[config.mk]
export PLATFORM = asap7
export DESIGN_NAME = sipo_rx_flat
export DESIGN_NICKNAME = d
export VERILOG_FILES = /design/src/rtl/sipo_rx_if.sv /design/src/rtl/sipo_rx.sv /design/src/flat_wrapper.sv
export SDC_FILE = /design/constraint.sdc
export NUM_CORES = 1
export LEC_CHECK = 0
export ABC_CLOCK_PERIOD_IN_PS = 490
export BUFFER_PORTS_ARGS = -buffer_cell BUFx4_ASAP7_75t_R
export CAP_MARGIN = 20
export CORE_ASPECT_RATIO = 0.8
export CORE_MARGIN = 1
export CORE_UTILIZATION = 55
export CORNER = WC
export DETAILED_ROUTE_END_ITERATION = 10
export HOLD_SLACK_MARGIN = 2.0
export PLACE_DENSITY = 0.82
export SLEW_MARGIN = 0
export SYNTH_ARGS = -nofsm -noshare
export SYNTH_HDL_FRONTEND = slang
export SYNTH_SLANG_ARGS = --single-unit
[constraint.sdc]
# times in ps, capacitances in fF
create_clock -name clk -period 490 [get_ports clk]
set_input_delay 49 -clock clk [delete_from_list [all_inputs] [get_ports clk]]
set_output_delay 49 -clock clk [all_outputs]
set_load 1 [all_outputs]
[src/rtl/sipo_rx_if.sv]
// sipo_rx_if: bundle between the serial source, the sipo_rx receiver and the parallel consumer.
// master = source/consumer side, slave = receiver side.
interface sipo_rx_if #(
    parameter int unsigned WIDTH = 8
);
    logic             serial_in;
    logic             bit_valid;
    logic             frame_start;
    logic [WIDTH-1:0] data_out;
    logic             data_valid;
    logic             data_ready;
    logic             busy;
    logic             overrun;
    logic             parity_err;

    modport master (
        output serial_in, bit_valid, frame_start, data_ready,
        input  data_out, data_valid, busy, overrun, parity_err
    );

    modport slave (
        input  serial_in, bit_valid, frame_start, data_ready,
        output data_out, data_valid, busy, overrun, parity_err
    );
endinterface

[src/rtl/sipo_rx.sv]
// sipo_rx: deserializes a qualified serial bit stream into WIDTH-bit words behind a one-word buffer.
// Define SIPO_RX_PARITY_EN to expect and check an even-parity bit after every word.
module sipo_rx #(
    parameter int unsigned WIDTH     = 8,
    parameter bit          MSB_FIRST = 1'b1
) (
    input logic      clk,
    input logic      rst_n,
    sipo_rx_if.slave bus
);
    localparam int unsigned CntW = $clog2(WIDTH + 1);

`ifdef SIPO_RX_PARITY_EN
    typedef enum logic [1:0] {StIdle, StShift, StPar} state_e;
`else
    typedef enum logic [0:0] {StIdle, StShift} state_e;
`endif

    state_e           state;
    logic [CntW-1:0]  cnt;
    logic [WIDTH-1:0] shreg;
    logic [WIDTH-1:0] shreg_next;
    logic [WIDTH-1:0] shreg_first;
    logic [WIDTH-1:0] word_out;
    logic             word_valid;
    logic             ovr;
    logic             accept;
`ifdef SIPO_RX_PARITY_EN
    logic             perr;
`endif

    // shreg_first is the register image after the first bit lands in an empty register
    always_comb begin
        if (MSB_FIRST) begin
            shreg_next  = {shreg[WIDTH-2:0], bus.serial_in};
            shreg_first = {{(WIDTH-1){1'b0}}, bus.serial_in};
        end else begin
            shreg_next  = {bus.serial_in, shreg[WIDTH-1:1]};
            shreg_first = {bus.serial_in, {(WIDTH-1){1'b0}}};
        end
    end

    // A completed word may load when the buffer is empty or drains on this same edge
    assign accept = !word_valid || bus.data_ready;

    always_ff @(posedge clk or negedge rst_n) begin
        if (!rst_n) begin
            state      <= StIdle;
            cnt        <= '0;
            shreg      <= '0;
            word_out   <= '0;
            word_valid <= 1'b0;
            ovr        <= 1'b0;
`ifdef SIPO_RX_PARITY_EN
            perr       <= 1'b0;
`endif
        end else begin
            ovr <= 1'b0;
            if (word_valid && bus.data_ready) begin
                word_valid <= 1'b0;
            end
            if (bus.frame_start) begin
                state <= StIdle;
                cnt   <= '0;
                shreg <= '0;
                if (bus.bit_valid) begin
                    state <= StShift;
                    cnt   <= CntW'(1);
                    shreg <= shreg_first;
                end
            end else if (bus.bit_valid) begin
                unique case (state)
                    StIdle: begin
                        state <= StShift;
                        cnt   <= CntW'(1);
                        shreg <= shreg_first;
                    end
                    StShift: begin
                        if (cnt == CntW'(WIDTH - 1)) begin
                            cnt <= '0;
`ifdef SIPO_RX_PARITY_EN
                            state <= StPar;
                            shreg <= shreg_next;
`else
                            state <= StIdle;
                            shreg <= '0;
                            if (accept) begin
                                word_out   <= shreg_next;
                                word_valid <= 1'b1;
                            end else begin
                                ovr <= 1'b1;
                            end
`endif
                        end else begin
                            cnt   <= cnt + CntW'(1);
                            shreg <= shreg_next;
                        end
                    end
`ifdef SIPO_RX_PARITY_EN
                    StPar: begin
                        state <= StIdle;
                        shreg <= '0;
                        if (accept) begin
                            word_out   <= shreg;
                            word_valid <= 1'b1;
                            perr       <= (^shreg) ^ bus.serial_in;
                        end else begin
                            ovr <= 1'b1;
                        end
                    end
`endif
                    default: begin
                        state <= StIdle;
                    end
                endcase
            end
        end
    end

    assign bus.data_out   = word_out;
    assign bus.data_valid = word_valid;
    assign bus.busy       = (state != StIdle);
    assign bus.overrun    = ovr;
`ifdef SIPO_RX_PARITY_EN
    assign bus.parity_err = perr;
`else
    assign bus.parity_err = 1'b0;
`endif
endmodule

[src/flat_wrapper.sv]
// flat-port wrapper written by rule: the top's interface ports become plain ports
module sipo_rx_flat 
#(
    parameter int unsigned WIDTH     = 8,
    parameter bit          MSB_FIRST = 1'b1
)
  (clk, rst_n, bus_serial_in, bus_bit_valid, bus_frame_start, bus_data_ready, bus_data_out, bus_data_valid, bus_busy, bus_overrun, bus_parity_err);
  sipo_rx_if #(.WIDTH(WIDTH)) bus_i ();
  input logic clk;
  input logic rst_n;
  input wire logic [$bits(bus_i.serial_in)-1:0] bus_serial_in;
  input wire logic [$bits(bus_i.bit_valid)-1:0] bus_bit_valid;
  input wire logic [$bits(bus_i.frame_start)-1:0] bus_frame_start;
  input wire logic [$bits(bus_i.data_ready)-1:0] bus_data_ready;
  output wire logic [$bits(bus_i.data_out)-1:0] bus_data_out;
  output wire logic [$bits(bus_i.data_valid)-1:0] bus_data_valid;
  output wire logic [$bits(bus_i.busy)-1:0] bus_busy;
  output wire logic [$bits(bus_i.overrun)-1:0] bus_overrun;
  output wire logic [$bits(bus_i.parity_err)-1:0] bus_parity_err;
  assign bus_i.serial_in = bus_serial_in;
  assign bus_i.bit_valid = bus_bit_valid;
  assign bus_i.frame_start = bus_frame_start;
  assign bus_i.data_ready = bus_data_ready;
  assign bus_data_out = bus_i.data_out;
  assign bus_data_valid = bus_i.data_valid;
  assign bus_busy = bus_i.busy;
  assign bus_overrun = bus_i.overrun;
  assign bus_parity_err = bus_i.parity_err;
  sipo_rx #(.WIDTH(WIDTH), .MSB_FIRST(MSB_FIRST)) u_core (.clk(clk), .rst_n(rst_n), .bus(bus_i));
endmodule
## Word level (Yosys, flattened, before mapping)

Cells that the tools add are included.

- Add/sub/neg operators: 1
- Equality and inequality tests: 1
- Muxes and demuxes: 26
- Bitwise logic cells: 2
- Reduce and logical (&&, ||, !) cells: 5

Operator list:

| operator | number |
|---|---|
| 7-bit 2-to-1 mux | 3 |
| 1-bit 2-to-1 mux | 17 |
| 7-bit case mux with 2 select lines | 1 |
| 4-bit 2-to-1 mux | 3 |
| 4-bit case mux with 2 select lines | 1 |
| 5-bit AND reduction | 1 |
| 4-bit by 1-bit adder with 4-bit output, second input constant | 1 |
| 4-bit by 3-bit equality test with 1-bit output, second input constant | 1 |
| 1-bit NOT | 2 |
| 1-bit case mux with 2 select lines | 1 |
| 2-bit nonzero test | 1 |
| 1-bit logical AND | 1 |
| 1-bit zero test | 1 |
| 1-bit logical OR | 1 |

- Register bits: 22
- Input port bits: 6
- Output and inout bits: 12
- Word-level logic and storage cells: 41

## Depth between registers and ports, before layout

Gate-level depths: netlist of run 1.

- Word-level depth: 7
- Mapped depth: 6

## Least setup slack after synthesis of run 1

No wires, ideal clock.

- Kind: register to register
- Start point: register u_core.cnt[0]
- End point: register u_core.shreg[1]
- Library setup time: 41.0 ps
- Arrival: 304.5 ps
- Data required time: 449.0 ps
- Setup slack: 144.5 ps
- Cell stages (with the launch flop): 6
- Period minus slack after synthesis: 345.5 ps
- Path through: DFFASRHQNx1 -> NOR2x2 -> AND3x1 -> OR4x2 -> BUFx6f -> OAI22x1

- Longest elaborated chain between the ends: 5

Ends and longest elaborated chain:

| item | RTL line | source |
|---|---|---|
| from (decl) | sipo_rx.sv:20 | `logic [CntW-1:0] cnt;` |
| from (signal assigned) | sipo_rx.sv:68 | `cnt <= CntW'(1);` |
| from (signal assigned) | sipo_rx.sv:75 | `cnt <= CntW'(1);` |
| from (signal assigned) | sipo_rx.sv:95 | `cnt <= cnt + CntW'(1);` |
| 4-bit by 3-bit equality test with 1-bit output | sipo_rx.sv:79 | `if (cnt == CntW'(WIDTH - 1)) begin` |
| 7-bit 2-to-1 mux | sipo_rx.sv:79 |  |
| 7-bit case mux with 2 select lines | sipo_rx.sv:72 | `unique case (state)` |
| 7-bit 2-to-1 mux | sipo_rx.sv:71 | `end else if (bus.bit_valid) begin` |
| 7-bit 2-to-1 mux | sipo_rx.sv:62 | `if (bus.frame_start) begin` |
| to (signal assigned) | sipo_rx.sv:69 | `shreg <= shreg_first;` |
| to (signal assigned) | sipo_rx.sv:76 | `shreg <= shreg_first;` |
| to (signal assigned) | sipo_rx.sv:96 | `shreg <= shreg_next;` |
| to (decl) | sipo_rx.sv:21 | `logic [WIDTH-1:0] shreg;` |

Every way passes these cells. The select of a mux whose other input is x is not followed.
A chain may end at the register's enable or synchronous reset.

## Worst setup path after layout of run 1

- Start point: register u_core.cnt[0]
- End point: register u_core.shreg[2]

Same word-level chain as after synthesis.

==> results of run 1 <==
## worst max-delay path: stages (launching register included)
cell,delay (ps)
DFFASRHQNx1,128
NOR2x2,43
AND3x1,37
OR4x2,93
OAI22x1,30
## routing by layer
metal	up-vias	GRT usage [%]	wire length, um
M7	-	0	0
M2	503	12.2	81
M3	54	11.2	112
M6	0	0	0
M1	360	-	-
M4	17	2.04	18
M5	0	2.85	12
## synth_stat cells
cell type,n
AND2x2,2
AND3x1,9
AND5x2,1
AO21x1,4
AOI21x1,9
BUFx2,2
BUFx5,1
BUFx6f,3
DFFASRHQNx1,22
INVx1,15
NAND2x1,2
NAND2x2,1
NOR2x1,4
NOR2x2,2
OA21x2,2
OAI22x1,7
OR2x2,1
OR2x4,2
OR4x1,1
OR4x2,2
TIEHIx1,1
TIELOx1,1
## worst max-delay path by stage
stage / start / endpoint / slack (ps) / depth (start not counted)
after floorplan: u_core.cnt[0] / u_core.shreg[1] / 144 / 5
after global placement: u_core.cnt[0] / u_core.shreg[3] / 143 / 4
after detailed placement: u_core.cnt[0] / u_core.shreg[2] / 136 / 4
after CTS: u_core.cnt[0] / u_core.shreg[2] / 125 / 4
after global routing: u_core.cnt[0] / u_core.shreg[2] / 118 / 4
final: u_core.cnt[0] / u_core.shreg[2] / 127 / 4
## final cells by class
class / instances / share of cell area [%]
Timing Repair Buffer: 20 / 10.2
Sequential cell: 22 / 44.3
Tie cell: 23 / 5.35
Inverter: 15 / 3.49
Tap cell: 34 / 5.27
Clock buffer: 4 / 2.09
Multi-Input combinational cell: 49 / 29.2
## metrics by stage
stage | total power, mW | hold WS (ps) | utilization [%] | instances
floorplan | 0.0391 | 20.8 | - | 115
global placement | 0.0419 | 68.3 | 67.7 | 159
detailed placement | 0.0421 | 68.4 | 67.7 | 159
CTS | 0.0639 | 14.3 | 70.3 | 167
global route | 0.0657 | 9.58 | 70.3 | 167
finish | 0.0635 | 14.2 | 70.3 | 167
## layout by cell type (no fill, tap or decap)
cell type / Yosys / layout
DFFASRHQNx1: 22 / 22
TIEHIx1: 1 / 22
BUFx4: 0 / 16
INVx1: 15 / 15
AND3x1: 9 / 9
AOI21x1: 9 / 9
OAI22x1: 7 / 7
BUFx2: 2 / 7
NOR2x1: 4 / 4
AO21x1: 4 / 4
NOR2x2: 2 / 2
AND2x2: 2 / 2
OR2x4: 2 / 2
OA21x2: 2 / 2
NAND2x1: 2 / 2
OR4x2: 2 / 2
AND5x2: 1 / 1
OR2x2: 1 / 1
NAND2x2: 1 / 1
OR4x1: 1 / 1
TIELOx1: 1 / 1
BUFx8: 0 / 1
## cells by family after synthesis
group | share of synthesized area, %
and+or+nand+nor | 18.8
AOI/OAI and AO/OA | 17.2
DFF | 54.6
buffers and inverters | 8.87
other | 0.573
## timing repair
| action | CTS | global route |
|---|---|---|
| setup buffers | 0 | 0 |
| hold buffers | 4 | 0 |
| hold endpoints to repair | 23 | 0 |
| setup endpoints to repair | 0 | 0 |
## power by group
group / internal, mW / leakage (nW) / total (mW) / switching, mW
combinational: 0.00413 / 126 / 0.00941 / 0.00515
sequential: 0.0305 / 51.0 / 0.0321 / 0.00161
clock: 0.0103 / 6.13 / 0.0220 / 0.0117
total: 0.0449 / 183 / 0.0635 / 0.0185
## sequential cells by signal, indices dropped and copies added, names as in the netlist
signal,flops
u_core.bus.busy,1
u_core.bus.data_valid,1
u_core.bus.overrun,1
u_core.bus.data_out,8
u_core.cnt,4
u_core.shreg,7
==> metrics.txt, run 1 <==
status complete, no violations; pin count of the biggest net entering global routing 20; Tcrit/Tclk final between 70% and 80%; row cnt 17; global-route wire length before repair roughly 380 um; Mapped Cells 94; cts repair resizes 0; Iter 0 DRT Violations 2; worst reg2reg startpoint u_core.cnt[0]; setup slack at placement 136 ps; RR Endpoint u_core.shreg[2]; post-synth cell types 22; Max clock buf depth 2; CP Launch Type flip-flop; via count 934; chip height around 6.7 um; number of H-tree levels 1; Port Buf Inserts 16; worst vdd ir around 2200 uV; Clock transition at path regs roughly 55 ps; Reg2Reg Setup Slack between 100 and 150 ps; routed wire length 224 um; CTS tree built; area share of the largest cell type after synthesis 54.6%; Slew HR 69.9%; WL per Instance around 1.3 um; Setup CP Type flip-flop to flip-flop; clock latency on the worst-skew pair between 60 and 70 ps; total negative slack 0 ps; Synth Cell Area 15.3 um2; Chip Width around 8 um; die area between 50 and 60 um2; Arr. time, crit path approximately 400 ps; P per Cell Area 3380 nW/um2; largest cells by area after synthesis DFFASRHQNx1, AOI21x1, OAI22x1, AND3x1, INVx1; Worst Skew between 7 and 8 ps; Worst setup EP type flip-flop; initial core utilization 57.1%; post-DP HPWL 179 um; setup ws final roughly 130 ps; Seq. cell area 8.34 um2; Slew @ Worst Pin approximately 96 ps; Slew Limit Fails 0; Ys Warns 1; Placer Congestion approximately 0.49; cts bufs inserted 3; synthesis-stage register bit count 22; Synth-to-Final Area Change 23.1%; worst r2r path cells 4; antenna viol nets, final 0; area occupied by multi-input gates 5.50 um2; top fanout value on the critical path 6; Seq/Total Area, Yosys ~55%; cell taking the most area after synthesis DFFASRHQNx1; max cap viols 0; Fillers between 100 and 150; worst hold path stage count 3; ANT cells 0; layout cell share with drive strength beyond 1 between 20% and 30%; CP required 528 ps; Final Hold Fails 0; unrepaired setup endpoints after global routing no; achievable frequency approximately 2800 MHz; GRT Total Usage 5.70%; placed inst area around 18 um2; 1st-pass router iterations 2; Post-Syn Area per Cell between 0.15 and 0.2 um2; Worst Hold Endpoint u_core.shreg[0]; leak pwr about 180 nW; Hold Path Origin bus_serial_in; Final nets 140; gr ovfl total 0; post-route design area ~19 um2; core area approximately 27 um2; post-route minimum period approximately 360 ps; Final setup viols 0; class of the worst hold path primary input to flip-flop; Via density approximately 5.6; clk root buf BUFx2; # DRC 0; vias in the first global route a little under 900; # clock sinks 22; I/O pins 18
(Power assumes the default switching activity.)
==> run 2: changes to the inputs <==
- ABC_CLOCK_PERIOD_IN_PS: 490 -> 303
- CORE_UTILIZATION: 55 -> 50
- PLACE_DENSITY: 0.82 -> 0.79
- clock period: 490 -> 303 ps (I/O delays scaled with it)
==> metrics.txt, run 2 (same netlist as run 1, synthesis figures left out) <==
status finished with violations; failing checks setup timing; Max clock buf depth 2; P per Cell Area ~5200 nW/um2; Clock transition at path regs between 50 and 60 ps; Setup CP Type flip-flop to flip-flop; Chip Width 8.18 um; achievable frequency ~3100 MHz; gr ovfl total 0; Tcrit/Tclk final 105%; Synth-to-Final Area Change 32.2%; Fillers 160; pin count of the biggest net entering global routing 23; Final Hold Fails 0; Slew @ Worst Pin roughly 140 ps; clk root buf BUFx2; Worst Skew 6.41 ps; Worst setup EP type flip-flop; Iter 0 DRT Violations 19; # clock sinks 22; die area ~57 um2; Slew Limit Fails 0; core area 29.7 um2; post-DP HPWL between 150 and 200 um; global-route wire length before repair between 400 and 500 um; max FFs per register 8; top fanout value on the critical path 6; worst vdd ir between 1500 and 2000 uV; initial core utilization between 50% and 60%; Pwr Total ~0.11 mW; # DRC 0; Port Buf Inserts 16; via count between 900 and 1000; utilization after layout between 60 and 70%; Placer Congestion 0.471; unrepaired setup endpoints after global routing yes; CP Launch Type flip-flop; Final nets around 150; Via density between 5 and 6; commonest non-fill, non-tap cells in the layout DFFASRHQNx1, TIEHIx1, BUFx2; I/O pins 18; row cnt 18; antenna viol nets, final 0; clock latency on the worst-skew pair between 60 and 70 ps; WL per Instance between 1 and 1.5 um; GRT Total Usage around 5.4%; CP required around 340 ps; vias in the first global route 948; WHS between 20 and 25 ps; routed wire length between 200 and 250 um; CTS tree built; Final setup viols 16; Arr. time, crit path about 350 ps; setup ws final -14.8 ps; cts bufs inserted 3; number of H-tree levels 1; Slew HR between 50% and 60%; 1st-pass router iterations 2; leak pwr about 220 nW; max cap viols 0; layout cell share with drive strength beyond 1 a little over a third; chip height 6.94 um; class of the worst hold path primary input to flip-flop; ANT cells 0; post-route minimum period between 300 and 400 ps
[run 2: what timing repair did]
item                       4_1_cts  5_1_grt
pin swaps                        1        4
cloned                           0        0
resized for setup                5        2
setup endpoints to repair       17       18
setup buffers                    2        1
hold buffers                     5        2
hold endpoints to repair        24        2
[run 2: layout make-up]
cell class	count	area (um2)	area share, %
timing repair buffer	34	3.16	15.7
clock buffer	4	0.394	1.95
tap	36	1.05	5.20
sequential	22	8.34	41.3
inverter	15	0.685	3.39
tie	23	1.01	4.98
multi-input combinational	49	5.55	27.5
[run 2: through the flow]
step / instance area, um2 / instances / TNS, ps / setup slack, ps
global placement: 18.9 / 169 / -75.1 / -7.08
finish: 20.2 / 183 / -162 / -14.8
detailed placement: 18.9 / 169 / -133 / -12.7
CTS: 19.9 / 180 / -204 / -16.5
global route: 20.2 / 183 / -286 / -22.5
floorplan: 16.3 / 115 / -448 / -36.4
[run 2: worst paths after layout]
path / start / to / slack [ps] / cells after the start
max: u_core.cnt[1] / u_core.shreg[2] / -15 / 4
min: bus_serial_in / u_core.shreg[0] / 22 / 4
max reg2reg: u_core.cnt[1] / u_core.shreg[2] / -15 / 4
min reg2reg: u_core.bus.data_out[2] / u_core.bus.data_out[2] / 83 / 1
max in group asynchronous: rst_n / u_core.bus.busy / 237 / 3
min in group asynchronous: rst_n / u_core.cnt[3] / 26 / 3
[run 2: metal layers]
layer / wire [um] / part of all wire, % / vias up / track usage (%)
M1: - / - / 388 / -
M2: 91 / 41 / 525 / 13.1
M3: 108 / 48 / 50 / 10.5
M4: 18 / 8.0 / 10 / 1.82
M5: 6 / 2.7 / 0 / 1.53
M6: 0 / 0 / 0 / 0
M7: 0 / 0 / - / 0
[run 2: power breakdown]
part	internal [mW]	switching, mW	total (mW)
combinational	0.00894	0.00950	0.0186
clock	0.0167	0.0190	0.0357
sequential	0.0493	0.00202	0.0513
[run 2: worst max-delay path, cell delays in order, from the launching register on]
cell and delay, ps:
DFFASRHQNx1 109, NOR2x2 30, AND3x1 32, OR4x2 85
OAI22x1 28
==> run 3: changes to the inputs <==
- TNS_END_PERCENT: default -> 1
==> metrics.txt, run 3 (same netlist as run 1, synthesis figures left out) <==
crit path cell chain NOR2x2 -> AND5x2 -> BUFx6f -> AND3x1 -> AOI21x1; final instance count without filler cells 182; M4 wire length approximately 17 um; Iter 0 DRT Violations 22; CP required between 300 and 400 ps; die area around 57 um2; Placer Congestion about 0.48; post-route design area around 20 um2; dpl cells about 170; failing checks setup timing; Hold Path Origin bus_serial_in; worst hold path stage count 4; Setup CP Type flip-flop to flip-flop; commonest non-fill, non-tap cells in the layout DFFASRHQNx1, TIEHIx1, BUFx2; status finished with violations; clock latency on the worst-skew pair roughly 69 ps; max FFs per register 8; M2 wire length approximately 90 um; vias in the first global route slightly below 1000; achievable frequency 3110 MHz; largest stage delay on the critical path between 100 and 150 ps; cts bufs inserted 3; CTS tree built; family with the most delay on the worst path simple AND/OR/NAND/NOR gates; number of H-tree levels 1; critical path's slowest cell DFFASRHQNx1; Fillers 150; total negative slack -215 ps; # clock sinks 22; Switching Fraction around 30%; I/O pins 18; routed wire length 246 um; top fanout value on the critical path 7; chip height between 6 and 7 um; P per Cell Area roughly 5300 nW/um2; setup ws final -18.2 ps; gr ovfl total 0; sw power about 0.031 mW; Worst setup EP type flip-flop; 1st-pass router iterations 2; WHS ~22 ps; Chip Width approximately 8.2 um; Port Buf Inserts 16; leak pwr roughly 210 nW; CP Launch Type flip-flop; Worst Hold Endpoint u_core.shreg[0]; via count between 900 and 1000; post-DP HPWL slightly below 200 um; class of the worst hold path primary input to flip-flop; Slew HR between 50% and 60%; Synth-to-Final Area Change 31.2%; pin count of the biggest net entering global routing 23; ANT cells 0; RR Endpoint u_core.bus.data_out[4]; clk root buf BUFx2; Worst Skew 6.51 ps; worst r2r path cells 5; post-route minimum period around 320 ps; Reg2Reg Setup Slack -18 ps; Max clock buf depth 2; Final nets 153; WL per Instance 1.35 um; Via density about 5.4; antenna viol nets, final 0; placed inst area ~19 um2; Tcrit/Tclk final 106%; Arr. time, crit path about 390 ps; worst reg2reg startpoint u_core.bus.busy; max cap viols 0; core area roughly 30 um2; unrepaired setup endpoints after global routing yes; Buf+Inv Stages, Crit Path 1; layout cell share with drive strength beyond 1 a little over a third; GRT Total Usage 5.85%; DR WL M3 128 um; initial core utilization between 50 and 60%; sequential cell fraction of total power approximately half; Clock transition at path regs ~57 ps; internal power 0.0743 mW; global-route wire length before repair approximately 430 um; Pwr Total between 0.1 and 0.15 mW; Final Hold Fails 0; Clk pwr share between 30 and 40%; Combinational Power Share about 17%; # DRC 0; worst vdd ir roughly 2100 uV; Slew @ Worst Pin 147 ps; row cnt 18; Final setup viols 17; Slew Limit Fails 0
run 3: cell types whose count changed in the layout (fill, tap and decap cells not counted), sizes merged:
cell,before,now
BUF,38,37
run 3: worst max-delay path by stage:
stage / from / slack (ps) / cells past startpoint / end
after floorplan: u_core.cnt[0] / -36 / 5 / u_core.shreg[1]
after global placement: u_core.cnt[0] / -16 / 5 / u_core.bus.data_out[7]
after detailed placement: u_core.cnt[1] / -20 / 5 / u_core.bus.data_out[3]
after CTS: u_core.cnt[1] / -22 / 4 / u_core.shreg[4]
after global routing: u_core.cnt[1] / -26 / 4 / u_core.shreg[2]
final: u_core.bus.busy / -18 / 5 / u_core.bus.data_out[4]
run 3: cell type report:
type / instances / area (um2) / share of cell area [%]
Sequential cell: 22 / 8.34 / 41.6
Multi-Input combinational cell: 49 / 5.55 / 27.7
Tap cell: 36 / 1.05 / 5.24
Tie cell: 23 / 1.01 / 5.02
Clock buffer: 4 / 0.394 / 1.96
Timing Repair Buffer: 33 / 3.02 / 15.1
Inverter: 15 / 0.685 / 3.42
run 3: power groups by stage:
stage	registers, mW	clock network [mW]	logic [mW]
final	0.0514	0.0365	0.0181
after global routing	0.0516	0.0393	0.0191
after CTS	0.0514	0.0371	0.0175
after detailed placement	0.0530	0	0.0161
after global placement	0.0529	0	0.0158
after floorplan	0.0532	0	0.0100
run 3: repair_timing:
item | 4_1_cts | 5_1_grt
setup endpoints to repair | 15 | 17
hold buffers | 6 | 1
gates resized for setup | 6 | 1
pin swaps | 7 | 1
hold endpoints to repair | 25 | 2
setup buffers | 1 | 1
run 3: routing by layer:
metal	vias up	GRT usage [%]	part of all wire, %
M1	386	-	-
M2	544	12.2	37
M3	48	12.5	52
M4	10	1.89	6.9
M5	0	2.15	4.1
M6	0	0	0
M7	-	0	0
run 3: per-stage QoR:
stage	worst slack, ps	util, %
6_report	-18.2	67.6
5_1_grt	-25.9	67.6
4_1_cts	-21.7	67.1
3_5_place_dp	-20.3	63.5
3_3_place_gp	-15.6	63.5
2_1_floorplan	-36.4	-
run 3: worst reg2reg max path, stage by stage (launching register included):
cell         delay (ps)
DFFASRHQNx1         118
NOR2x2               25
AND5x2               80
BUFx6f               38
AND3x1               41
AOI21x1              17
